--- config.mk ---
export PLATFORM = ihp-sg13g2
export DESIGN_NAME = arb_req_agent
export DESIGN_NICKNAME = d
export VERILOG_FILES = /design/src/rtl/arb_req_agent.sv
export SDC_FILE = /design/constraint.sdc
export NUM_CORES = 1
export LEC_CHECK = 0
export ABC_AREA = 1
export BUFFER_PORTS_ARGS = -buffer_cell sg13g2_buf_2
export CAP_MARGIN = 20
export CORE_MARGIN = 22
export CORE_UTILIZATION = 44
export DETAILED_ROUTE_END_ITERATION = 8
export GPL_TIMING_DRIVEN = 0
export PLACE_DENSITY = 0.88
export SKIP_LAST_GASP = 1
export SLEW_MARGIN = 25
export SYNTH_ARGS = -nofsm -noshare
export SYNTH_HDL_FRONTEND = slang
export SYNTH_SLANG_ARGS = --single-unit
--- constraint.sdc ---
create_clock -name clk -period 1.3 [get_ports clk]
set_input_delay 0.065 -clock clk [delete_from_list [all_inputs] [get_ports clk]]
set_output_delay 0.065 -clock clk [all_outputs]
set_load 0.03 [all_outputs]
--- src/rtl/arb_req_agent.sv ---
// Requester-side agent for a 4-way round-robin arbiter: per-client request slots plus one owner FSM
// that streams the granted client's burst onto the shared port. ARB_REQ_TIMEOUT_EN adds starvation flags.
module arb_req_agent #(
    parameter int DATA_W  = 32,
    parameter int LEN_W   = 4,
    parameter int TIMEOUT = 64
) (
    input  logic                clk,
    input  logic                reset,
    input  logic [3:0]          cl_valid,
    input  logic [4*LEN_W-1:0]  cl_len,
    input  logic [4*DATA_W-1:0] cl_data,
    output logic [3:0]          cl_ready,
    output logic [3:0]          cl_done,
    output logic [3:0]          req,
    input  logic [3:0]          grant,
    output logic                res_valid,
    output logic [DATA_W-1:0]   res_data,
    output logic                res_last,
    output logic [1:0]          res_owner,
    input  logic                res_ready,
    output logic                err_grant
`ifdef ARB_REQ_TIMEOUT_EN
    ,
    output logic [3:0]          starve
`endif
);

    // slot: IDLE no burst | REQ requesting | OWN streaming;  owner: FREE wait grant | BUSY beats | DRAIN req-drop gap
    typedef enum logic [1:0] {SLOT_IDLE, SLOT_REQ, SLOT_OWN} slot_state_t;
    typedef enum logic [1:0] {OWN_FREE, OWN_BUSY, OWN_DRAIN} own_state_t;

    slot_state_t       slot_q [4];
    logic [LEN_W-1:0]  len_q [4];
    logic [DATA_W-1:0] data_arr [4];
    own_state_t        own_q;
    logic [1:0]        owner_q;
    logic [LEN_W-1:0]  cnt_q;
    logic [3:0]        done_q;
    logic              err_q;

    logic              handshake;
    logic              last_hs;
    logic              grant_one_hot;
    logic              grant_ok;
    logic              take;
    logic [1:0]        grant_idx;

    if (TIMEOUT < 1) begin : g_timeout_check
        $error("arb_req_agent: TIMEOUT must be at least 1");
    end

    always_comb begin
        for (int i = 0; i < 4; i++) begin
            data_arr[i] = cl_data[i*DATA_W +: DATA_W];
        end
    end

    always_comb begin
        grant_idx = 2'd0;
        for (int i = 0; i < 4; i++) begin
            if (grant[i]) grant_idx = 2'(i);
        end
    end

    assign grant_one_hot = (grant != 4'd0) && ((grant & (grant - 4'd1)) == 4'd0);
    assign grant_ok      = grant_one_hot && (slot_q[grant_idx] == SLOT_REQ);
    assign take          = (own_q == OWN_FREE) && grant_ok;

    assign res_valid = (own_q == OWN_BUSY);
    assign res_owner = owner_q;
    assign res_data  = res_valid ? data_arr[owner_q] : '0;
    assign res_last  = res_valid && (cnt_q == len_q[owner_q]);
    assign handshake = res_valid && res_ready;
    assign last_hs   = handshake && res_last;
    assign cl_done   = done_q;
    assign err_grant = err_q;

    always_comb begin
        cl_ready          = 4'd0;
        cl_ready[owner_q] = handshake;
    end

    always_comb begin
        for (int i = 0; i < 4; i++) begin
            req[i] = (slot_q[i] == SLOT_REQ) || (slot_q[i] == SLOT_OWN);
        end
    end

    always_ff @(posedge clk or posedge reset) begin
        if (reset) begin
            for (int i = 0; i < 4; i++) begin
                slot_q[i] <= SLOT_IDLE;
                len_q[i]  <= '0;
            end
            done_q <= 4'd0;
        end else begin
            done_q <= 4'd0;
            for (int i = 0; i < 4; i++) begin
                case (slot_q[i])
                    SLOT_IDLE: begin
                        if (cl_valid[i]) begin
                            len_q[i]  <= cl_len[i*LEN_W +: LEN_W];
                            slot_q[i] <= SLOT_REQ;
                        end
                    end
                    SLOT_REQ: begin
                        if (take && (grant_idx == 2'(i))) slot_q[i] <= SLOT_OWN;
                    end
                    SLOT_OWN: begin
                        if (last_hs && (owner_q == 2'(i))) begin
                            slot_q[i] <= SLOT_IDLE;
                            done_q[i] <= 1'b1;
                        end
                    end
                    default: slot_q[i] <= SLOT_IDLE;
                endcase
            end
        end
    end

    always_ff @(posedge clk or posedge reset) begin
        if (reset) begin
            own_q   <= OWN_FREE;
            owner_q <= 2'd0;
            cnt_q   <= '0;
            err_q   <= 1'b0;
        end else begin
            case (own_q)
                OWN_FREE: begin
                    if (take) begin
                        owner_q <= grant_idx;
                        cnt_q   <= '0;
                        own_q   <= OWN_BUSY;
                    end else if (grant != 4'd0) begin
                        err_q <= 1'b1;
                    end
                end
                OWN_BUSY: begin
                    if (handshake) begin
                        cnt_q <= cnt_q + LEN_W'(1);
                        if (res_last) own_q <= OWN_DRAIN;
                    end
                end
                OWN_DRAIN: own_q <= OWN_FREE;
                default:   own_q <= OWN_FREE;
            endcase
        end
    end

`ifdef ARB_REQ_TIMEOUT_EN
    localparam int WAIT_W = $clog2(TIMEOUT + 1);

    logic [WAIT_W-1:0] wait_q [4];
    logic [3:0]        starve_q;

    // The cycle ownership is taken does not count as waiting.
    always_ff @(posedge clk or posedge reset) begin
        if (reset) begin
            for (int i = 0; i < 4; i++) wait_q[i] <= '0;
            starve_q <= 4'd0;
        end else begin
            for (int i = 0; i < 4; i++) begin
                if ((slot_q[i] == SLOT_REQ) && !(take && (grant_idx == 2'(i)))) begin
                    if (wait_q[i] != WAIT_W'(TIMEOUT)) wait_q[i] <= wait_q[i] + WAIT_W'(1);
                    if (wait_q[i] == WAIT_W'(TIMEOUT - 1)) starve_q[i] <= 1'b1;
                end else begin
                    wait_q[i] <= '0;
                end
            end
        end
    end

    assign starve = starve_q;
`endif

endmodule

==> results of run 1 <==
per-layer routing:
layer / wire, um / share of wire (%) / vias to the layer above
Metal1: - / - / 1796
Metal5: 69 / 0.34 / -
Metal2: 8600 / 43 / 1781
Metal4: 1770 / 8.8 / 6
Metal3: 9720 / 48 / 312
worst reg2reg max path: cells and delay by family (launching register included):
family	cells	stage delay, ns
compound gates	1	0.06
buf+inv	4	0.37
flops	1	0.20
simple gates	9	0.65
power groups by stage:
stage          sequential (W)  clock, W  combinational [W]
2_1_floorplan         0.00224         0            0.00258
5_1_grt               0.00229  0.000573            0.00596
6_report              0.00225  0.000518            0.00564
3_5_place_dp          0.00227         0            0.00405
3_3_place_gp          0.00225         0            0.00380
4_1_cts               0.00225  0.000530            0.00505
worst min-delay path by stage:
stage	start	end	slack, ns
finish	cl_len[6]	len_q[10]$_DFFE_PP0P_	0.02
global route	cl_len[12]	len_q[0]$_DFFE_PP0P_	0.003
CTS	cl_len[3]	len_q[15]$_DFFE_PP0P_	0.01
floorplan	res_ready	own_q[1]$_DFFE_PP0P_	0.16
detailed placement	cl_len[6]	len_q[10]$_DFFE_PP0P_	0.25
global placement	cl_len[12]	len_q[0]$_DFFE_PP0P_	0.24
logic make-up (layout without fill, tap and decap cells):
logic type / after synthesis / in the layout / synth area share, %
AND/OR/NAND/NOR: 132 / 132 / 23.1
AO/OA/AOI/OAI: 114 / 114 / 24.7
buffers and inverters: 58 / 321 / 8.85
flip-flops: 37 / 37 / 38.8
multiplexers: 11 / 11 / 4.27
XOR/XNOR: 1 / 1 / 0.310
cell type report:
cell class	count	area share, %
Inverter	35	2.70
Buffer	20	2.86
Multi-Input combinational cell	258	32.8
Timing Repair Buffer	254	36.3
Clock buffer	9	1.69
Clock inverter	3	0.211
Sequential cell	37	23.5
cell usage in the layout (no fill, tap or decap), types with 4 or more instances in the layout:
cell / synthesis / layout
nor2_1: 32 / 30
a21oi_1: 42 / 31
nand3_1: 27 / 27
nand2_2: 5 / 10
buf_8: 3 / 26
mux2_1: 11 / 11
nand2b_1: 6 / 6
nand2_1: 47 / 42
nor2_2: 4 / 6
buf_16: 0 / 5
buf_1: 19 / 40
nor2b_1: 6 / 6
inv_2: 3 / 4
buf_2: 1 / 193
dfrbpq_1: 37 / 35
inv_1: 32 / 32
a21oi_2: 1 / 12
buf_4: 0 / 19
a22oi_1: 65 / 65
o21ai_1: 6 / 6
through the flow:
stage / setup WS, ns / utilization [%] / total power (W)
detailed placement: -0.391 / 63.9 / 0.00631
finish: -0.159 / 73.8 / 0.00841
global route: -0.227 / 73.8 / 0.00882
floorplan: 0.0958 / - / 0.00482
CTS: -0.135 / 71.5 / 0.00783
global placement: 0.0518 / 62.2 / 0.00606
repair_timing:
| action | CTS | global route |
|---|---|---|
| pin swaps | 29 | 25 |
| endpoints found under the setup margin | 44 | 45 |
| setup buffers | 21 | 10 |
| gates cloned | 0 | 0 |
| gates resized for setup | 83 | 35 |
state kept, by name (all words and copies together) (netlist names):
register,cells
len_q,16
slot_q,8
cl_done,4
cnt_q,4
own_q,2
res_owner,2
err_grant,1
==> impl_metrics.csv, run 1 <==
group,metric,value,unit
status,status,"finished, violations left",
status,violations,"setup timing",
logic_synthesis,ys.flop_type,"dfrbpq_1",
power_and_ir_drop,ir_worst_vdd,12.7,mV
logic_synthesis,seq_area_frac_synth,38.8,%
worst_setup_path,r2r_start,"res_owner[1]$_DFFE_PP0P_",
worst_setup_path,worst_path_most_repeated_cell,"buf_8",
power_and_ir_drop,p_sw,0.00350,W
layout,drive_gt1_share,45.5,%
place,io_buffers,203,
logic_synthesis,yosysWarnings,1,
logic_synthesis,synth.area.top_cells,"dfrbpq_1, a22oi_1, a21oi_1, nand2_1, nand3_1",
timing,rsz0062_at_grt,"true",
worst_setup_path,crit_buf_inv,7,
logic_synthesis,synth_most_common_cell,"a22oi_1",
place,hpwl,15.3,mm
layout,multi_input_area,2540,sq um
timing,period_minus_slack,1.46,ns
global_routing,track_usage,11.2,%
place,gp_congestion,0.712,
cts,htreeDepth,3,
global_routing,use_metal3,19.1,%
timing,finalCritPeriodShare,112,%
global_routing,grt_first_pass_wirelength,26.4,mm
power_and_ir_drop,p_sw_share,41.7,%
cts,numCtsBuffers,9,
global_routing,antenna_found_initial,0,
timing,hold_viol,0,
power_and_ir_drop,clockPowerShare,6.2,%
power_and_ir_drop,pwr-share-comb,67.0,%
timing,worst_pin_slew,0.241,ns
timing,slew_violations,0,
power_and_ir_drop,p_per_area,1090,nW/um^2
cts,root_buffer,"buf_4",
power_and_ir_drop,seqPwrFrac,26.8,%
detailed_routing,firstDrtPassIters,4,
floorplan,initial_core_util,44.6,%
floorplan,dieArea,21600,sq um
worst_setup_path,crit_fanout,8,
logic_synthesis,ys_types,22,
layout,final_cells,616,
logic_synthesis,ys_ff_latch,37,
cts,clkTransAtPathRegs,0.04,ns
timing,skew,0.00498,ns
logic_synthesis,synth_nets,508,
detailed_routing,drc_errors,0,
logic_synthesis,yosysTopAreaCell,"dfrbpq_1",
logic_synthesis,syn_area,4680,sq um
timing,slew_headroom,90.4,%
power_and_ir_drop,power.internal,0.00490,W
cts,hold_buffers,0,
global_routing,grt_max_degree,9,
detailed_routing,routed_via_density,6.32,
detailed_routing,antenna_left,0,
worst_setup_path,endpoint_kind,"output pin",
job,cap_violations,0,
worst_setup_path,r2r_end,"slot_q[7]$_DFFE_PP0P_",
floorplan,io_pins,204,
hold_path,hold_depth,3,
layout,syn2layout_area_growth,65.3,%
hold_path,hp-class,"in -> reg",
layout,register_area,1820,sq um
floorplan,die_h,147,um
detailed_routing,routed_wirelength,20.2,mm
timing,setup_tns,-3.22,ns
floorplan,rows,27,
worst_setup_path,critPathMaxStageDelay,0.20,ns
layout,fillCellCount,454,
worst_setup_path,cp-endpoint,"res_data[30]",
worst_setup_path,r2r_slack,-0.10,ns
worst_setup_path,worst_r2r_path_depth,14,
cts,worstSkewPairLatency,0.23,ns
power_and_ir_drop,p_leak,251,nW
global_routing,grt_use_metal4,0.561,%
worst_setup_path,crit_family,"buffers and inverters",
cts,clockBufferDepth,2,
logic_synthesis,synth_top_area_share,38.8,%
detailed_routing,routedWlPerCell,32.7,um
detailed_routing,first_iter_violations,318,
floorplan,die_x,147,um
global_routing,grt_pass1_vias,3518,
worst_setup_path,cp.arrival,1.39,ns
worst_setup_path,required,1.24,ns
cts,cts_tree,"done",
worst_setup_path,slowest_stage,"dfrbpq_2",
layout,layout.nets,770,
layout,final_area,7740,sq um
timing,drv_fanout,0,
place,dpl.cell_count,580,
cts,clock_sinks,37,
floorplan,core_area,10500,sq um
logic_synthesis,netlist_top_cells_count,"a22oi_1, nand2_1, a21oi_1",
logic_synthesis,syn_avg_cell_area,13.3,sq um
logic_synthesis,netlist_instances,353,
global_routing,grt.overflow.total,0,
global_routing,grtUsagemetal2,26.0,%
timing,fmax,685,MHz
worst_setup_path,startpoint,"res_owner[1]$_DFFE_PP0P_",
layout,num_antenna_cells,0,
worst_setup_path,path_class,"reg -> out",
detailed_routing,vias,3895,
floorplan,nWellTaps,0,
timing,setup_ws,-0.159,ns
timing,setup_violations,40,
place,placedInstanceArea,6700,sq um
worst_setup_path,cp_num_cells,10,
worst_setup_path,worstPathCellList,"buf_8 > buf_16 > nor2_2 > buf_16 > buf_1 > buf_8 > buf_8 > a22oi_1 > a21oi_1 > buf_2",
worst_setup_path,critPathLaunchType,"flop",
timing,whs,0.0179,ns
global_routing,busiest_layer,"Metal2",
(Power assumes the default switching activity.)
==> inputs of run 2 (changes only) <==
--- a/config.mk
+++ b/config.mk
@@ -12,6 +12,7 @@
 export CORE_UTILIZATION = 44
 export DETAILED_ROUTE_END_ITERATION = 8
 export GPL_TIMING_DRIVEN = 0
+export HOLD_SLACK_MARGIN = 0.08
 export PLACE_DENSITY = 0.88
 export SKIP_LAST_GASP = 1
 export SLEW_MARGIN = 25
==> run 2 against run 1 <==
Effect of this change:
- the flow still finishes with violations (setup timing)
- largest cell class unchanged
- routed wire length is 0.47% lower
- critical path type unchanged
- hold slack improved by 0.11 ns
- global-route usage rose by 0.11 points
- register-to-register slack hardly changed
- worst setup slack better by 0.030 ns
- maximum frequency is 2.1% higher
- die area is the same
- clock power about the same
- largest power group unchanged
- sequential power is essentially flat
==> impl_metrics.csv, run 2 (same netlist as run 1, synthesis figures left out) <==
group,metric,value,unit
cts,worstSkewPairLatency,0.22,ns
timing,slew_headroom,90.0,%
layout,top_register,"len_q",
power_and_ir_drop,ir_worst_vdd,12.7,mV
layout,drive_gt1_share,44.3,%
detailed_routing,routed_wirelength,20.1,mm
detailed_routing,antenna_left,0,
job,cap_violations,0,
detailed_routing,routedWlPerCell,31.6,um
global_routing,antenna_found_initial,0,
floorplan,dieArea,21600,sq um
cts,clkTransAtPathRegs,0.04,ns
timing,setup_ws,-0.129,ns
detailed_routing,routed_via_density,6.13,
floorplan,initial_core_util,44.6,%
power_and_ir_drop,p_per_area,1050,nW/um^2
floorplan,io_pins,204,
timing,rsz0062_at_grt,"true",
worst_setup_path,path_class,"reg -> out",
timing,period_minus_slack,1.43,ns
timing,whs,0.126,ns
layout,mostFrequentLayoutCell,"buf_2",
layout,register_area,1820,sq um
hold_path,hp-class,"in -> reg",
cts,clockBufferDepth,2,
detailed_routing,vias,3893,
cts,cts_tree,"done",
worst_setup_path,critPathLaunchType,"flop",
place,gp_congestion,0.712,
global_routing,grt.overflow.total,0,
worst_setup_path,crit_fanout,8,
layout,syn2layout_area_growth,72.0,%
layout,largest_reg_flops,16,
place,io_buffers,203,
layout,layout.nets,789,
worst_setup_path,slowest_stage,"dfrbpq_2",
power_and_ir_drop,p_leak,240,nW
detailed_routing,firstDrtPassIters,5,
worst_setup_path,critPathMaxStageDelay,0.20,ns
floorplan,nWellTaps,0,
status,violations,"setup timing",
worst_setup_path,cp.arrival,1.36,ns
global_routing,grt_max_degree,9,
floorplan,die_h,147,um
floorplan,core_area,10500,sq um
timing,worst_pin_slew,0.250,ns
layout,layout_common_cells,"buf_2, a22oi_1, nand2_1, buf_1, dfrbpq_1",
worst_setup_path,crit_family,"buffers and inverters",
floorplan,die_x,147,um
detailed_routing,metal4WireLength,1.48,mm
timing,hold_viol,0,
detailed_routing,first_iter_violations,314,
status,status,"finished, violations left",
global_routing,grt_first_pass_wirelength,26.8,mm
timing,slew_violations,0,
detailed_routing,dr_wl_metal3,9.59,mm
timing,fmax,700,MHz
place,placedInstanceArea,6700,sq um
timing,finalCritPeriodShare,110,%
layout,num_antenna_cells,0,
cts,htreeDepth,3,
timing,skew,0.00389,ns
global_routing,grt_pass1_vias,3597,
detailed_routing,drc_errors,0,
layout,final_area,8050,sq um
layout,reg.largest.list,"len_q: 16 flops, slot_q: 8 flops",
layout,multi_input_area,2540,sq um
layout,fillCellCount,429,
cts,clock_sinks,37,
cts,numCtsBuffers,9,
place,hpwl,15.3,mm
worst_setup_path,crit_buf_inv,6,
detailed_routing,wl_metal2,8.88,mm
cts,root_buffer,"buf_4",
worst_setup_path,required,1.24,ns
worst_setup_path,endpoint_kind,"output pin",
timing,drv_fanout,0,
worst_setup_path,worstPathCellList,"buf_8 > buf_16 > nor2_2 > buf_16 > buf_1 > buf_8 > a22oi_1 > a21oi_1 > buf_2",
global_routing,track_usage,11.3,%
timing,setup_violations,39,
floorplan,rows,27,
-- run 2: cell count changes in the layout (fill, tap and decap cells not counted), sizes merged --
cell,previous run,this run
dlygate4sd3,0,19
-- run 2: layout make-up --
type                    count  share of cell area, %
repair buffers            273                   38.7
clock buffers               9                   1.62
multi-input cells         258                   31.6
clock inverters             3                  0.203
flip-flops and latches     37                   22.6
inverters                  35                   2.59
plain buffers              20                   2.75
-- run 2: power by group --
part           internal (W)  total, W  switching, W
combinational       0.00259   0.00565       0.00307
sequential          0.00209   0.00226      0.000168
clock              0.000260  0.000518      0.000258
total               0.00494   0.00843       0.00349
-- run 2: path summary, 6_finish.rpt --
check | from | to | slack (ns) | depth (start not counted)
max | res_owner[1]$_DFFE_PP0P_ | res_data[10] | -0.13 | 9
min | grant[1] | slot_q[7]$_DFFE_PP0P_ | 0.13 | 4
max reg2reg | res_owner[1]$_DFFE_PP0P_ | slot_q[7]$_DFFE_PP0P_ | -0.10 | 14
min reg2reg | err_grant$_DFFE_PP0P_ | err_grant$_DFFE_PP0P_ | 0.29 | 1
max in group asynchronous | reset | slot_q[6]$_DFFE_PP0P_ | 0.60 | 5
min in group asynchronous | reset | len_q[7]$_DFFE_PP0P_ | 0.20 | 3
-- run 2: through the flow --
stage	setup slack, ns	TNS, ns	total power, W	std cells	utilization, %
floorplan	0.0958	0	0.00482	353	-
global placement	0.0518	0	0.00606	556	62.2
detailed placement	-0.391	-9.10	0.00631	580	63.9
CTS	-0.135	-2.58	0.00786	628	74.3
global route	-0.248	-6.58	0.00884	635	76.8
finish	-0.129	-2.99	0.00843	635	76.8
-- run 2: repair_timing --
item | CTS | global route
gates resized for setup | 83 | 36
setup endpoints to repair | 44 | 45
hold buffers | 18 | 1
endpoints found under the hold margin | 18 | 1
setup buffers | 21 | 10
pin swaps | 29 | 25
-- run 2: metal layers --
layer / part of all wire [%] / global-route usage, % / vias to the layer above
Metal5: 0.56 / 0 / -
Metal2: 44 / 26.3 / 1784
Metal3: 48 / 19.2 / 259
Metal4: 7.4 / 0.561 / 14
Metal1: - / - / 1836
-- run 2: tightest hold or removal path, cell delays in order --
cell and delay [ns]:
buf_2 0.06, inv_1 0.06, nand2_1 0.07, nand2_1 0.06
==> inputs of run 3 (changes only) <==
--- a/config.mk
+++ b/config.mk
@@ -9,11 +9,12 @@
 export BUFFER_PORTS_ARGS = -buffer_cell sg13g2_buf_2
 export CAP_MARGIN = 20
 export CORE_MARGIN = 22
-export CORE_UTILIZATION = 44
+export CORE_UTILIZATION = 41
 export DETAILED_ROUTE_END_ITERATION = 8
 export GPL_TIMING_DRIVEN = 0
 export HOLD_SLACK_MARGIN = 0.08
-export PLACE_DENSITY = 0.88
+export PLACE_DENSITY = 0.83
+export RECOVER_POWER = 100
 export SKIP_LAST_GASP = 1
 export SLEW_MARGIN = 25
 export SYNTH_ARGS = -nofsm -noshare
==> run 3 against run 2 <==
Effect of this change:
- the run still ends with setup timing unresolved
- sequential share of layout area decreased by 0.15 points
- non-clock buffer count unchanged
- final cell count unchanged
- routed wire length increased by 1.9%
- clock skew decreased by 0.00069 ns
- maximum frequency decreased by 1.3%
- power increased by 1.1%
- cell area increased by 0.68%
- hold slack improved by 0.015 ns
- sequential power about the same
- global-route usage decreased by 0.36 points
- critical path type unchanged
- critical endpoint is now res_data[16]
- highest routed layer unchanged
==> impl_metrics.csv, run 3 (same netlist as run 1, synthesis figures left out) <==
group,metric,value,unit
layout,multi_input_area,2540,sq um
floorplan,nWellTaps,0,
cts,clock_sinks,37,
detailed_routing,routed_wirelength,20.4,mm
timing,slew_violations,0,
timing,fmax,691,MHz
detailed_routing,routedWlPerCell,32.2,um
cts,cts_tree,"done",
cts,worstSkewPairLatency,0.23,ns
place,post-place-ws,-0.372,ns
power_and_ir_drop,power.total,0.00852,W
detailed_routing,wl_metal2,9.08,mm
layout,final_cells,635,
hold_path,hp-class,"in -> reg",
timing,slew_headroom,90.5,%
worst_setup_path,r2r_slack,-0.12,ns
detailed_routing,antenna_left,0,
power_and_ir_drop,p_leak,285,nW
layout,reg.largest.list,"len_q: 16 flops, slot_q: 8 flops",
worst_setup_path,cp.arrival,1.38,ns
layout,drive_gt1_share,43.3,%
floorplan,core_area,11300,sq um
layout,mostFrequentLayoutCell,"buf_2",
layout,layout_common_cells,"buf_2, a22oi_1, nand2_1, buf_1, dfrbpq_1",
place,hpwl,15.2,mm
cts,htreeDepth,3,
detailed_routing,drc_errors,0,
timing,worst_pin_slew,0.239,ns
layout,register_area,1820,sq um
worst_setup_path,worstPathCellList,"buf_8 > buf_16 > nor2_2 > buf_16 > buf_2 > buf_8 > buf_8 > a22oi_1 > a21oi_1 > buf_4",
worst_setup_path,crit_buf_inv,7,
global_routing,track_usage,11.0,%
detailed_routing,metal4WireLength,1.60,mm
status,violations,"setup timing",
layout,top_register,"len_q",
timing,drv_fanout,0,
place,io_buffers,203,
worst_setup_path,endpoint_kind,"output pin",
detailed_routing,first_iter_violations,360,
layout,syn2layout_area_growth,73.2,%
detailed_routing,routed_via_density,6.13,
power_and_ir_drop,ir_worst_vdd,15.3,mV
cts,clockBufferDepth,2,
timing,period_minus_slack,1.45,ns
cts,numCtsBuffers,9,
worst_setup_path,critPathLaunchType,"flop",
worst_setup_path,startpoint,"res_owner[0]$_DFFE_PP0P_",
timing,skew,0.00320,ns
worst_setup_path,crit_family,"buffers and inverters",
layout,largest_reg_flops,16,
timing,setup_violations,41,
timing,finalCritPeriodShare,111,%
worst_setup_path,r2r_start,"res_owner[1]$_DFFE_PP0P_",
layout,fillCellCount,502,
global_routing,grt.overflow.total,0,
floorplan,rows,28,
floorplan,die_h,151,um
layout,layout.nets,789,
floorplan,dieArea,22700,sq um
floorplan,die_x,151,um
power_and_ir_drop,p_per_area,1050,nW/um^2
worst_setup_path,crit_fanout,8,
global_routing,grt_pass1_vias,3663,
detailed_routing,dr_wl_metal3,9.73,mm
floorplan,initial_core_util,41.5,%
timing,setup_ws,-0.147,ns
place,gp_congestion,0.614,
timing,rsz0062_at_grt,"true",
global_routing,grt_max_degree,9,
floorplan,io_pins,204,
worst_setup_path,path_class,"reg -> out",
layout,utilization,71.9,%
worst_setup_path,slowest_stage,"dfrbpq_2",
worst_setup_path,required,1.24,ns
worst_setup_path,worst_path_most_repeated_cell,"buf_8",
timing,whs,0.141,ns
layout,num_antenna_cells,0,
detailed_routing,vias,3895,
worst_setup_path,critPathMaxStageDelay,0.20,ns
cts,clkTransAtPathRegs,0.04,ns
global_routing,antenna_found_initial,0,
hold_path,min_from,"grant[2]",
global_routing,grt_first_pass_wirelength,26.8,mm
job,cap_violations,0,
cts,root_buffer,"buf_4",
status,status,"finished, violations left",
place,dpl.cell_count,580,
detailed_routing,firstDrtPassIters,5,
timing,hold_viol,0,
[run 3: power by group]
group | switching, W | internal (W)
sequential | 0.000161 | 0.00209
combinational | 0.00312 | 0.00263
clock | 0.000271 | 0.000260
[run 3: timing repair]
item / in CTS / in global routing
hold buffers: 19 / 0
setup endpoints to repair: 44 / 48
endpoints found under the hold margin: 20 / 0
gates resized for setup: 72 / 63
pin swaps: 21 / 35
setup buffers: 16 / 15
cloned: 0 / 0
[run 3: metal layers]
metal   GRT usage, %  vias to the layer above  share of wire (%)
Metal5             0                        -               0.16
Metal4         0.459                        8                7.8
Metal3          18.1                      264                 48
Metal2          26.2                     1790                 44
Metal1             -                     1833                  -
[run 3: worst min-delay path, delay by kind of cell]
kind                   cells  cell delay [ns]
AND/OR/NAND/NOR            3             0.19
buffers and inverters      1             0.07
[run 3: final timing paths]
path | cells after the start | end
hold reg to reg | 1 | err_grant$_DFFE_PP0P_
setup reg to reg | 13 | slot_q[1]$_DFFE_PP0P_
hold / removal | 4 | slot_q[3]$_DFFE_PP0P_
setup / recovery | 10 | res_data[16]
min in group asynchronous | 3 | len_q[6]$_DFFE_PP0P_
max in group asynchronous | 5 | cnt_q[2]$_DFFE_PP0P_
[run 3: layout make-up]
cell class,instances,area share [%]
clock buffer,9,1.61
clock inverter,3,0.201
inverter,35,2.55
buffer,19,2.66
sequential,37,22.4
timing repair buffer,274,39.3
multi-input combinational,258,31.3
[run 3: per-stage QoR]
step                      instance area [sq um]  TNS (ns)
after floorplan                            4680         0
after global placement                     6520         0
after detailed placement                   6700     -9.92
after CTS                                  7710     -2.96
after global routing                       8100     -7.17
final                                      8100     -3.60
